## src/rtl/conv_writeback.sv

```systemverilog
// conv_writeback - write-back stage behind the Conv block.
//
// Lines up the Conv input-valid strobe with Conv's output latency, then turns
// each aligned result into one BRAM write. Writes go to consecutive addresses
// starting at a base latched on start, for a length also latched on start.
// When the last result has been written the block pulses o_done.
//
// Optional feature (compile-time macro WB_PRIME_SKIP_EN):
//   defined   - after each start the first M_LEN-1 aligned results, which come
//               from a kernel window that is not yet filled, are dropped
//               silently inside RUN.
//   undefined - every aligned result in RUN is written; no skip logic exists.
//
// Ports:
//   CLK100MHZ     in   system clock, rising edge
//   i_reset       in   asynchronous active-low reset
//   i_start       in   one-cycle pulse that begins a segment
//   i_base_addr   in   first write address (latched on start)
//   i_n_words     in   number of results to write (latched on start)
//   i_conv_valid  in   the same strobe that drives Conv i_valid
//   i_conv_data   in   Conv o_data
//   o_wrEnable    out  BRAM write enable
//   o_writeAdd    out  BRAM write address
//   o_data        out  BRAM write data
//   o_busy        out  high while a segment is running
//   o_done        out  one-cycle pulse at the end of a segment
//   o_overrun     out  sticky flag: aligned result arrived outside RUN
module conv_writeback #(
  parameter int RAM_WIDTH  = 13,
  parameter int NB_ADDRESS = 10,
  parameter int CONV_LAT   = 2,
  parameter int M_LEN      = 3
) (
  input  logic                  CLK100MHZ,
  input  logic                  i_reset,
  input  logic                  i_start,
  input  logic [NB_ADDRESS-1:0] i_base_addr,
  input  logic [NB_ADDRESS-1:0] i_n_words,
  input  logic                  i_conv_valid,
  input  logic [RAM_WIDTH-1:0]  i_conv_data,
  output logic                  o_wrEnable,
  output logic [NB_ADDRESS-1:0] o_writeAdd,
  output logic [RAM_WIDTH-1:0]  o_data,
  output logic                  o_busy,
  output logic                  o_done,
  output logic                  o_overrun
);

  typedef enum logic [1:0] {IDLE, RUN, DONE} state_t;

  state_t state, state_next;

  // Stage 0 captures the strobe on the same edge Conv samples it; CONV_LAT
  // further stages bring it level with the cycle in which Conv o_data is
  // stable, so the output registers capture valid and data together.
  logic [CONV_LAT:0] vld_dly;
  logic              aligned_valid;

  logic [NB_ADDRESS-1:0] base_q, base_d;
  logic [NB_ADDRESS-1:0] len_q, len_d;
  logic [NB_ADDRESS-1:0] count_q, count_d;
  logic                  wr_en_d;
  logic [NB_ADDRESS-1:0] addr_d;
  logic [RAM_WIDTH-1:0]  data_d;
  logic                  busy_d;
  logic                  done_d;
  logic                  ovr_d;
  logic                  write_ok;

  assign aligned_valid = vld_dly[CONV_LAT];

`ifdef WB_PRIME_SKIP_EN
  localparam int SKIP_W = (M_LEN > 1) ? $clog2(M_LEN) : 1;
  localparam logic [SKIP_W-1:0] SKIP_INIT = SKIP_W'(M_LEN - 1);

  logic [SKIP_W-1:0] skip_q, skip_d;

  // Results are only written once the priming results have been discarded.
  assign write_ok = (skip_q == '0);

  always_ff @(posedge CLK100MHZ or negedge i_reset) begin
    if (!i_reset) begin
      skip_q <= '0;
    end else begin
      skip_q <= skip_d;
    end
  end

  always_comb begin
    skip_d = skip_q;
    if (state == IDLE && i_start) begin
      skip_d = SKIP_INIT;
    end else if (state == RUN && aligned_valid && skip_q != '0) begin
      skip_d = skip_q - 1'b1;
    end
  end
`else
  assign write_ok = 1'b1;
`endif

  // The delay line free-runs in every state so alignment survives start,
  // completion and overrun.
  always_ff @(posedge CLK100MHZ or negedge i_reset) begin
    if (!i_reset) begin
      vld_dly <= '0;
    end else begin
      vld_dly <= {vld_dly[CONV_LAT-1:0], i_conv_valid};
    end
  end

  always_ff @(posedge CLK100MHZ or negedge i_reset) begin
    if (!i_reset) begin
      state <= IDLE;
    end else begin
      state <= state_next;
    end
  end

  always_ff @(posedge CLK100MHZ or negedge i_reset) begin
    if (!i_reset) begin
      base_q     <= '0;
      len_q      <= '0;
      count_q    <= '0;
      o_wrEnable <= 1'b0;
      o_writeAdd <= '0;
      o_data     <= '0;
      o_busy     <= 1'b0;
      o_done     <= 1'b0;
      o_overrun  <= 1'b0;
    end else begin
      base_q     <= base_d;
      len_q      <= len_d;
      count_q    <= count_d;
      o_wrEnable <= wr_en_d;
      o_writeAdd <= addr_d;
      o_data     <= data_d;
      o_busy     <= busy_d;
      o_done     <= done_d;
      o_overrun  <= ovr_d;
    end
  end

  always_comb begin
    state_next = state;
    base_d     = base_q;
    len_d      = len_q;
    count_d    = count_q;
    wr_en_d    = 1'b0;
    addr_d     = o_writeAdd;
    data_d     = o_data;
    done_d     = 1'b0;
    ovr_d      = o_overrun;

    case (state)
      IDLE: begin
        if (i_start) begin
          base_d     = i_base_addr;
          len_d      = i_n_words;
          count_d    = '0;
          ovr_d      = 1'b0;
          state_next = (i_n_words == '0) ? DONE : RUN;
        end
        // A result landing together with start still belongs to no segment,
        // so setting the flag wins over the clear from start.
        if (aligned_valid) begin
          ovr_d = 1'b1;
        end
      end

      RUN: begin
        if (aligned_valid && write_ok) begin
          wr_en_d = 1'b1;
          addr_d  = base_q + count_q;
          data_d  = i_conv_data;
          count_d = count_q + 1'b1;
          if (count_q == len_q - 1'b1) begin
            state_next = DONE;
          end
        end
      end

      DONE: begin
        done_d     = 1'b1;
        state_next = IDLE;
        if (aligned_valid) begin
          ovr_d = 1'b1;
        end
      end

      default: begin
        state_next = IDLE;
      end
    endcase

    busy_d = (state_next == RUN);
  end

endmodule

```

## config.mk

```make
export PLATFORM = asap7
export DESIGN_NAME = conv_writeback
export DESIGN_NICKNAME = d
export VERILOG_FILES = /design/src/rtl/conv_writeback.sv
export SDC_FILE = /design/constraint.sdc
export NUM_CORES = 1
export LEC_CHECK = 0
export BUFFER_PORTS_ARGS = -buffer_cell BUFx3_ASAP7_75t_R
export CAP_MARGIN = 20
export CORE_ASPECT_RATIO = 0.75
export CORE_MARGIN = 1.2
export CORE_UTILIZATION = 56
export CORNER = TC
export CTS_CLUSTER_DIAMETER = 50
export DETAILED_ROUTE_END_ITERATION = 7
export GPL_TIMING_DRIVEN = 1
export PLACE_DENSITY_LB_ADDON = 0.12
export SYNTH_ARGS = -nofsm -noshare
export SYNTH_HDL_FRONTEND = slang
export SYNTH_SLANG_ARGS = --single-unit
export TNS_END_PERCENT = 100
```

## constraint.sdc

```tcl
# times in ps, capacitances in fF
create_clock -name CLK100MHZ -period 1025 [get_ports CLK100MHZ]
set_input_delay 102.5 -clock CLK100MHZ [delete_from_list [all_inputs] [get_ports CLK100MHZ]]
set_output_delay 102.5 -clock CLK100MHZ [all_outputs]
set_load 1 [all_outputs]
```

==> results_dict.tcl, run 1 <==
set metrics [dict create \
    synth_seq_cells 61 \
    vias 3190 \
    rows 29 \
    grt_pass1_wl_um 1380 \
    drt-initial-drc-count 89 \
    clkSlewWorstSetupHoldPaths_ps 23 \
    netlist_area_um2 48.3 \
    core_um2 83.3 \
    p_seq_frac 0.361 \
    slowest_delay_ps 119 \
    crit_chain "INVx1 > OR3x1 > INVx1 > NAND2x1 > OA21x2" \
    die_area_um2 137 \
    cts_sinks 61 \
    finalClockSkew_ps 3.87 \
    tns_ps 0 \
    crit_start "state[1]" \
    critPathMaxFanout 30 \
    numPortBuffers 63 \
    synthToLayoutAreaGrowth_pct 21.2 \
    drv_cap 0 \
    netSwitchingFraction 0.368 \
    crit_family "buffers and inverters" \
    cp_slowest_cell "INVx1" \
    seq_area_frac_synth 0.478 \
    drc 0 \
    min_from "i_conv_valid" \
    cts_hold_buf 0 \
    yosys.area.top_type "DFFASRHQNx1" \
    min_period_ps 418 \
    crit_type "reg2reg" \
    ir_drop_mv 2.87 \
    critPathLaunchType "flip-flop" \
    endpoint_kind "flip-flop" \
    die_h_um 10.4 \
    ys_warn_count 1 \
    p_switching_mw 0.138 \
    nFillCells 477 \
    required_ps 1070 \
    tightest_slew_ps 213 \
    postCtsSetupBuffers 0 \
    drive_gt1_frac 0.355 \
    syn_inst 330 \
    vias_per_cell 6.24 \
    cts_made_buffers 9 \
    arrival_ps 463 \
    drv_slew 0 \
    timing.critical_path.buf_inv 2 \
    clk_latency_ps 62 \
    nets 488 \
    fmax_mhz 2390 \
    routabilityCongestion 0.536 \
    slew_headroom 0.334 \
    insertedDiodeCount 0 \
    rsz0062_at_grt "false" \
    clockBufferDepth 2 \
    power_frac_comb 0.502 \
    hold_path_class "in2reg" \
    fin_crit_sh 0.408 \
    r2r_start "state[1]" \
    internal_power_mw 0.237 \
    root_buffer "BUFx4" \
    p_total_mw 0.375 \
    final-setup-viol-count 0 \
    dpl.hpwl_um 629 \
    cts_resized 0 \
    dr.pass1.iters 3 \
    synthFlopType "DFFASRHQNx1" \
    hold_viol 0 \
    synth-async-reset-ratio 1.00 \
    detail_route.wl_per_cell_um 1.61 \
    yosysUniqueCellTypes 35 \
    die_w_um 13.1 \
    drtAntennaViolNets 0 \
    final_cells 511 \
    outcome "finished, final reports clean" \
    htree_levels 3 \
    cts_tree "built" \
    yosys-top-cells-area "DFFASRHQNx1, AO21x1, AND2x2" \
    track_usage 0.0756 \
    crit_top_cell "INVx1" \
    routed_wl_um 821 \
    synth_top_area_frac 0.478 \
    io_pins 64 \
    place_inst 495 \
    cellPowerDensity_mw_per_mm2 6400 \
    p_leak_nw 39.4 \
    syn_avg_cell_area_um2 0.147 \
    start_util 0.580 \
    grt_start_max_net_pins 62 \
    power.clock.fraction 0.137 \
    grt_pass1_vias 3143 \
    gr-total-overflow 0 \
]
==> per-stage QoR <==
| stage | instance area (um^2) | hold slack (ps) | setup slack, ps | util |
|---|---|---|---|---|
| global placement | 56.9 | 48.0 | 614 | 0.684 |
| global route | 58.6 | 32.6 | 582 | 0.703 |
| CTS | 58.6 | 36.1 | 607 | 0.703 |
| finish | 58.6 | 36.5 | 607 | 0.703 |
| detailed placement | 56.9 | 48.1 | 609 | 0.684 |
| floorplan | 51.0 | 46.6 | 657 | - |
==> metal layers <==
metal | GRT usage | routed length (um) | share of wire | vias up
M1 | - | - | - | 1235
M2 | 0.161 | 310 | 0.38 | 1754
M3 | 0.147 | 399 | 0.49 | 158
M4 | 0.0282 | 65 | 0.079 | 43
M5 | 0.0345 | 45 | 0.055 | 0
M6 | 0 | 0 | 0 | 0
M7 | 0 | 0 | 0 | -
==> sequential cells by signal, indices dropped and copies added, names as in the netlist <==
name        count
o_overrun       1
vld_dly         3
o_writeAdd     10
len_q          10
o_data         13
o_done          1
base_q         10
o_wrEnable      1
state           2
count_q        10
==> cell type report <==
cell class	instances	area, um^2	area share
flip-flops and latches	61	23.1	0.395
multi-input cells	208	22.0	0.375
repair buffers	64	5.60	0.0955
tie cells	61	2.67	0.0455
inverters	43	1.88	0.0321
well taps	58	1.69	0.0289
clock buffers	10	1.09	0.0187
clock inverters	6	0.569	0.00970
==> worst paths after layout <==
kind	end	slack, ps	cells after the start
max in group asynchronous	vld_dly[0]	909	1
min reg2reg	vld_dly[2]	47	1
min	vld_dly[0]	37	1
max	o_writeAdd[5]	607	5
min in group asynchronous	base_q[7]	59	1
max reg2reg	o_writeAdd[5]	607	5
==> Yosys cell counts (2+ instances only) <==
cell type	n
DFFASRHQNx1	61
OR2x2	11
AND3x1	9
NAND2x1	16
AO21x1	45
BUFx2	15
MAJx2	5
OA211x2	3
XNOR2x2	13
AND2x2	26
OR4x1	5
INVx1	43
OR5x1	2
NOR2x1	23
OA21x2	8
OR3x1	6
OAI21x1	2
XOR2x2	12
OAI22x1	3
AND4x1	4
FAx1	3
AO32x1	2
==> cells in the final DEF (no fill, tap or decap), types with 3 or more instances in the layout <==
cell type     n
AND2x2       26
BUFx3        64
OR2x2        11
OAI22x1       3
INVx1        43
OR3x1         6
BUFx4         9
OA211x2       3
AND4x1        4
OR4x1         5
FAx1          3
TIEHIx1      61
AO21x1       45
MAJx2         5
XOR2x2       12
NAND2x1      16
NOR2x1       23
AND3x1        9
XNOR2x2      13
OA21x2        8
DFFASRHQNx1  61
==> cell families after synthesis <==
| logic type | synth area share |
|---|---|
| compound gates | 0.142 |
| xor+xnor | 0.0866 |
| fa+ha+maj | 0.0262 |
| buf+inv | 0.0663 |
| flops | 0.478 |
| other cells | 0.000905 |
| simple gates | 0.200 |
==> power by group through the flow <==
| stage | registers [mW] | clock network, mW | logic [mW] |
|---|---|---|---|
| 2_1_floorplan | 0.128 | 0 | 0.167 |
| 3_3_place_gp | 0.137 | 0 | 0.187 |
| 3_5_place_dp | 0.137 | 0 | 0.189 |
| 4_1_cts | 0.135 | 0.0519 | 0.190 |
| 5_1_grt | 0.138 | 0.0541 | 0.198 |
| 6_report | 0.135 | 0.0515 | 0.188 |
Note: power is estimated with default switching activity, not from simulation.
==> inputs of run 2 (changes only) <==
Clock period 1025 ps to 420 ps, I/O delays scaled along.
==> run 2 against run 1 <==
- the run now ends with negative hold slack unresolved
- worst setup slack got worse by 550 ps
- first-iteration DRC count shrank 20%
- clock power grew to 2.6 times the previous value
- non-clock buffer count rose by 36
- count of clock-buffer cells in the layout rose by 3
- sequential cell count unchanged
- critical path type unchanged
- largest power group unchanged
==> results_dict.tcl, run 2 (synthesis results as in run 1) <==
set metrics [dict create \
    outcome "finished with violations" \
    violations "negative hold slack" \
    clk_latency_ps 61 \
    tns_ps 0 \
    layout_common_cells "BUFx3, DFFASRHQNx1, TIEHIx1" \
    clockBufferDepth 2 \
    tightest_slew_ps 215 \
    track_usage 0.0776 \
    internal_power_mw 0.608 \
    reg2regPathDepth 9 \
    cp_slowest_cell "DFFASRHQNx1" \
    fin_hold_ws_ps -6.80 \
    netSwitchingFraction 0.352 \
    p_total_mw 0.938 \
    grt_pass1_vias 3140 \
    insertedDiodeCount 0 \
    final_common_cell "BUFx3" \
    numPortBuffers 63 \
    hold_path_class "in2async" \
    vias 3295 \
    power_frac_comb 0.514 \
    start_util 0.580 \
    power.clock.fraction 0.144 \
    final-setup-viol-count 0 \
    nFillCells 450 \
    grt_start_max_net_pins 62 \
    crit_chain "OA22x2 > AO32x1 > OR2x2 > NAND2x1 > FAx1 > MAJx2 > MAJx2 > XNOR2x2 > OA21x2" \
    required_ps 464 \
    die_w_um 13.1 \
    reg2reg_to "o_writeAdd[8]" \
    regMostFlops "o_data" \
    r2r_slack_ps 61 \
    die_area_um2 137 \
    dr.pass1.iters 3 \
    fin_crit_sh 0.855 \
    fin_ws_ps 61.1 \
    endpoint_kind "flip-flop" \
    dpl_worst_slack_ps 63.7 \
    drv_slew 0 \
    clkSlewWorstSetupHoldPaths_ps 21 \
    drv_cap 0 \
    cts_hold_buf 28 \
    vias_per_cell 6.03 \
    largest_reg_flops 13 \
    drtAntennaViolNets 0 \
    synthToLayoutAreaGrowth_pct 27.1 \
    critPathMaxFanout 4 \
    htree_levels 3 \
    cts_tree "built" \
    slew_headroom 0.327 \
    cts_resized 0 \
    seq_area_um2 23.1 \
    cellPowerDensity_mw_per_mm2 15300 \
    p_leak_nw 42.4 \
    slowest_delay_ps 80 \
    finalClockSkew_ps 3.94 \
    ir_drop_mv 6.50 \
    critPathLaunchType "flip-flop" \
    cp_num_cells 9 \
    cts_sinks 61 \
    routed_wl_um 842 \
    grt_pass1_wl_um 1420 \
    drc 0 \
    die_h_um 10.4 \
    crit_family "compound AO/OA/AOI/OAI gates" \
    rsz0062_at_grt "false" \
    r2r_start "base_q[1]" \
    io_pins 64 \
    multi_input_area_um2 22.0 \
    timing.critical_path.buf_inv 0 \
    crit_type "reg2reg" \
    p_seq_frac 0.341 \
    rows 29 \
    detail_route.wl_per_cell_um 1.54 \
    min_period_ps 359 \
    cts_made_buffers 9 \
    postCtsSetupBuffers 0 \
    fin_util 0.738 \
    hold_viol 4 \
    drive_gt1_frac 0.402 \
    nets 524 \
    p_switching_mw 0.330 \
    drt-initial-drc-count 71 \
    root_buffer "BUFx4" \
    gr-total-overflow 0 \
    dpl.hpwl_um 624 \
    fmax_mhz 2790 \
    core_um2 83.3 \
    routabilityCongestion 0.538 \
    crit_top_cell "MAJx2" \
    arrival_ps 403 \
]
run 2: cell count changes in the layout (fill, tap and decap cells not counted):
cell / delta
INVx5: -1
BUFx3: +5
INVx6: -2
BUFx8: +2
BUFx10: +1
BUFx2: +31
INVx4: +1
INVx3: -2
run 2: worst max path at each step:
stage	startpoint	endpoint	slack, ps
floorplan	count_q[1]	o_writeAdd[8]	52
detailed placement	base_q[1]	o_writeAdd[8]	64
global route	base_q[1]	o_writeAdd[8]	50
CTS	base_q[1]	o_writeAdd[8]	61
finish	base_q[1]	o_writeAdd[8]	61
global placement	base_q[1]	o_writeAdd[8]	71
run 2: worst reg2reg max path: cells and delay by family (launching register included):
family          cells  stage delay [ps]
compound gates      3               95
fa+ha+maj           3               93
xor+xnor            1               28
flops               1               80
simple gates        2               48
run 2: area by class of cell:
class                      instances  area share
tie                               61      0.0434
timing repair buffer             100       0.135
sequential                        61       0.376
clock inverter                     2     0.00285
multi-input combinational        208       0.358
clock buffer                      13      0.0268
tap                               58      0.0275
inverter                          43      0.0306
run 2: power groups by stage:
stage	Clock [mW]	Combinational (mW)	Sequential, mW
floorplan	0	0.408	0.312
global placement	0	0.473	0.322
detailed placement	0	0.480	0.325
CTS	0.137	0.485	0.320
global route	0.142	0.508	0.326
finish	0.135	0.482	0.320
run 2: stage by stage:
stage	instance area, um^2	cells
6_report	61.5	546
5_1_grt	61.5	546
4_1_cts	61.2	543
3_5_place_dp	57.4	500
3_3_place_gp	57.4	500
2_1_floorplan	51.0	390
run 2: per-layer routing:
| layer | up-vias | global-route usage | routed length [um] |
|---|---|---|---|
| M7 | - | 0 | 0 |
| M6 | 0 | 0 | 0 |
| M5 | 0 | 0.0342 | 48 |
| M4 | 48 | 0.0284 | 62 |
| M3 | 158 | 0.149 | 414 |
| M1 | 1307 | - | - |
| M2 | 1782 | 0.169 | 317 |
==> inputs of run 3 (changes only) <==
Settings changed: CELL_PAD_IN_SITES_DETAIL_PLACEMENT from default to 0, CELL_PAD_IN_SITES_GLOBAL_PLACEMENT from default to 2, CORE_UTILIZATION 56 to 38.
==> run 3 against run 2 <==
- the run now ends clean
- non-clock buffer count fell by 1
- register-to-register slack got worse by 4 ps
- via count rose by 3.0%
==> results_dict.tcl, run 3 (synthesis results as in run 1) <==
set metrics [dict create \
    die_h_um 12.2 \
    gr-total-overflow 0 \
    numPortBuffers 63 \
    dr.pass1.iters 4 \
    dpl.hpwl_um 660 \
    fin_util 0.506 \
    clkSlewWorstSetupHoldPaths_ps 21 \
    drv_cap 0 \
    drive_gt1_frac 0.402 \
    outcome "finished, final reports clean" \
    vias 3393 \
    dpl_cell_area_um2 57.6 \
    hold_viol 0 \
    rows 35 \
    track_usage 0.0613 \
    start_util 0.395 \
    routed_wl_um 917 \
    cts_made_buffers 9 \
    r2r_slack_ps 57 \
    dpl_worst_slack_ps 62.0 \
    rsz0062_at_grt "false" \
    design_area_um2 62.0 \
    min_period_ps 363 \
    cellPowerDensity_mw_per_mm2 15400 \
    tns_ps 0 \
    cts_tree "built" \
    clk_latency_ps 62 \
    finalClockSkew_ps 4.13 \
    final_common_cell "BUFx3" \
    root_buffer "BUFx4" \
    routabilityCongestion 0.530 \
    reg2regPathDepth 9 \
    insertedDiodeCount 0 \
    slew_headroom 0.338 \
    endpoint_kind "flip-flop" \
    arrival_ps 407 \
    critPathLaunchType "flip-flop" \
    drtAntennaViolNets 0 \
    wl_m3_um 404 \
    reg2reg_to "o_writeAdd[8]" \
    grt_start_max_net_pins 62 \
    detail_route.wl_per_cell_um 1.64 \
    cts_sinks 61 \
    vias_per_cell 6.08 \
    postCtsSetupBuffers 0 \
    p_leak_nw 42.6 \
    io_pins 64 \
    drv_slew 0 \
    die_area_um2 188 \
    final-setup-viol-count 0 \
    nFillCells 679 \
    regMostFlops "o_data" \
    wl_m4_um 67 \
    tightest_slew_ps 212 \
    fin_hold_ws_ps 0.229 \
    r2r_start "base_q[1]" \
    fin_ws_ps 56.6 \
    clockBufferDepth 2 \
    synthToLayoutAreaGrowth_pct 28.1 \
    drt-initial-drc-count 93 \
    core_um2 122 \
    fin_crit_sh 0.865 \
    p_total_mw 0.955 \
    hold_path_class "in2async" \
    required_ps 463 \
    grt_pass1_wl_um 1480 \
    largest_reg_flops 13 \
    critPathMaxFanout 4 \
    place_inst 511 \
    drc 0 \
    fmax_mhz 2750 \
    final_cells 558 \
    ir_drop_mv 2.93 \
    crit_type "reg2reg" \
    wirelength_m2_um 387 \
    htree_levels 3 \
    grt_pass1_vias 3093 \
    nets 523 \
    die_w_um 15.4 \
    layout_common_cells "BUFx3, DFFASRHQNx1, TIEHIx1" \
]
## run 3: layout make-up
type / count / area (um^2) / area share
sequential: 61 / 23.1 / 0.373
multi-input combinational: 208 / 22.0 / 0.355
tie: 61 / 2.67 / 0.0431
timing repair buffer: 99 / 8.21 / 0.133
inverter: 43 / 1.88 / 0.0304
clock buffer: 15 / 1.98 / 0.0320
clock inverter: 1 / 0.0729 / 0.00118
tap: 70 / 2.04 / 0.0329
## run 3: power breakdown
| group | internal [mW] | total [mW] | switching [mW] | leakage (nW) |
|---|---|---|---|---|
| clock | 0.0891 | 0.151 | 0.0617 | 2.69 |
| combinational | 0.280 | 0.483 | 0.203 | 29.6 |
| sequential | 0.254 | 0.321 | 0.0677 | 10.4 |
| total | 0.623 | 0.955 | 0.332 | 42.6 |
## run 3: timing repair
item | CTS | global route
resized for setup | 0 | 0
hold buffers | 31 | 0
hold endpoints to repair | 30 | 0
## run 3: how the worst max path moves through the flow
stage | slack (ps) | cells after the start | from | end
finish | 57 | 9 | base_q[1] | o_writeAdd[8]
global route | 48 | 9 | base_q[1] | o_writeAdd[8]
CTS | 56 | 9 | base_q[1] | o_writeAdd[8]
detailed placement | 62 | 9 | base_q[1] | o_writeAdd[8]
global placement | 67 | 9 | base_q[1] | o_writeAdd[8]
floorplan | 52 | 10 | count_q[1] | o_writeAdd[8]
## run 3: metal layers
metal / GRT usage / part of all wire
M2: 0.141 / 0.42
M3: 0.111 / 0.44
M4: 0.0232 / 0.073
M5: 0.0276 / 0.063
M6: 0 / 0
M7: 0 / 0
## run 3: critical path, stage by stage, from the launching register on
cell and delay (ps):
DFFASRHQNx1 80, OA22x2 36, AO32x1 39, OR2x2 32, NAND2x1 18, FAx1 28
MAJx2 36, MAJx2 28, XNOR2x2 28, OA21x2 19
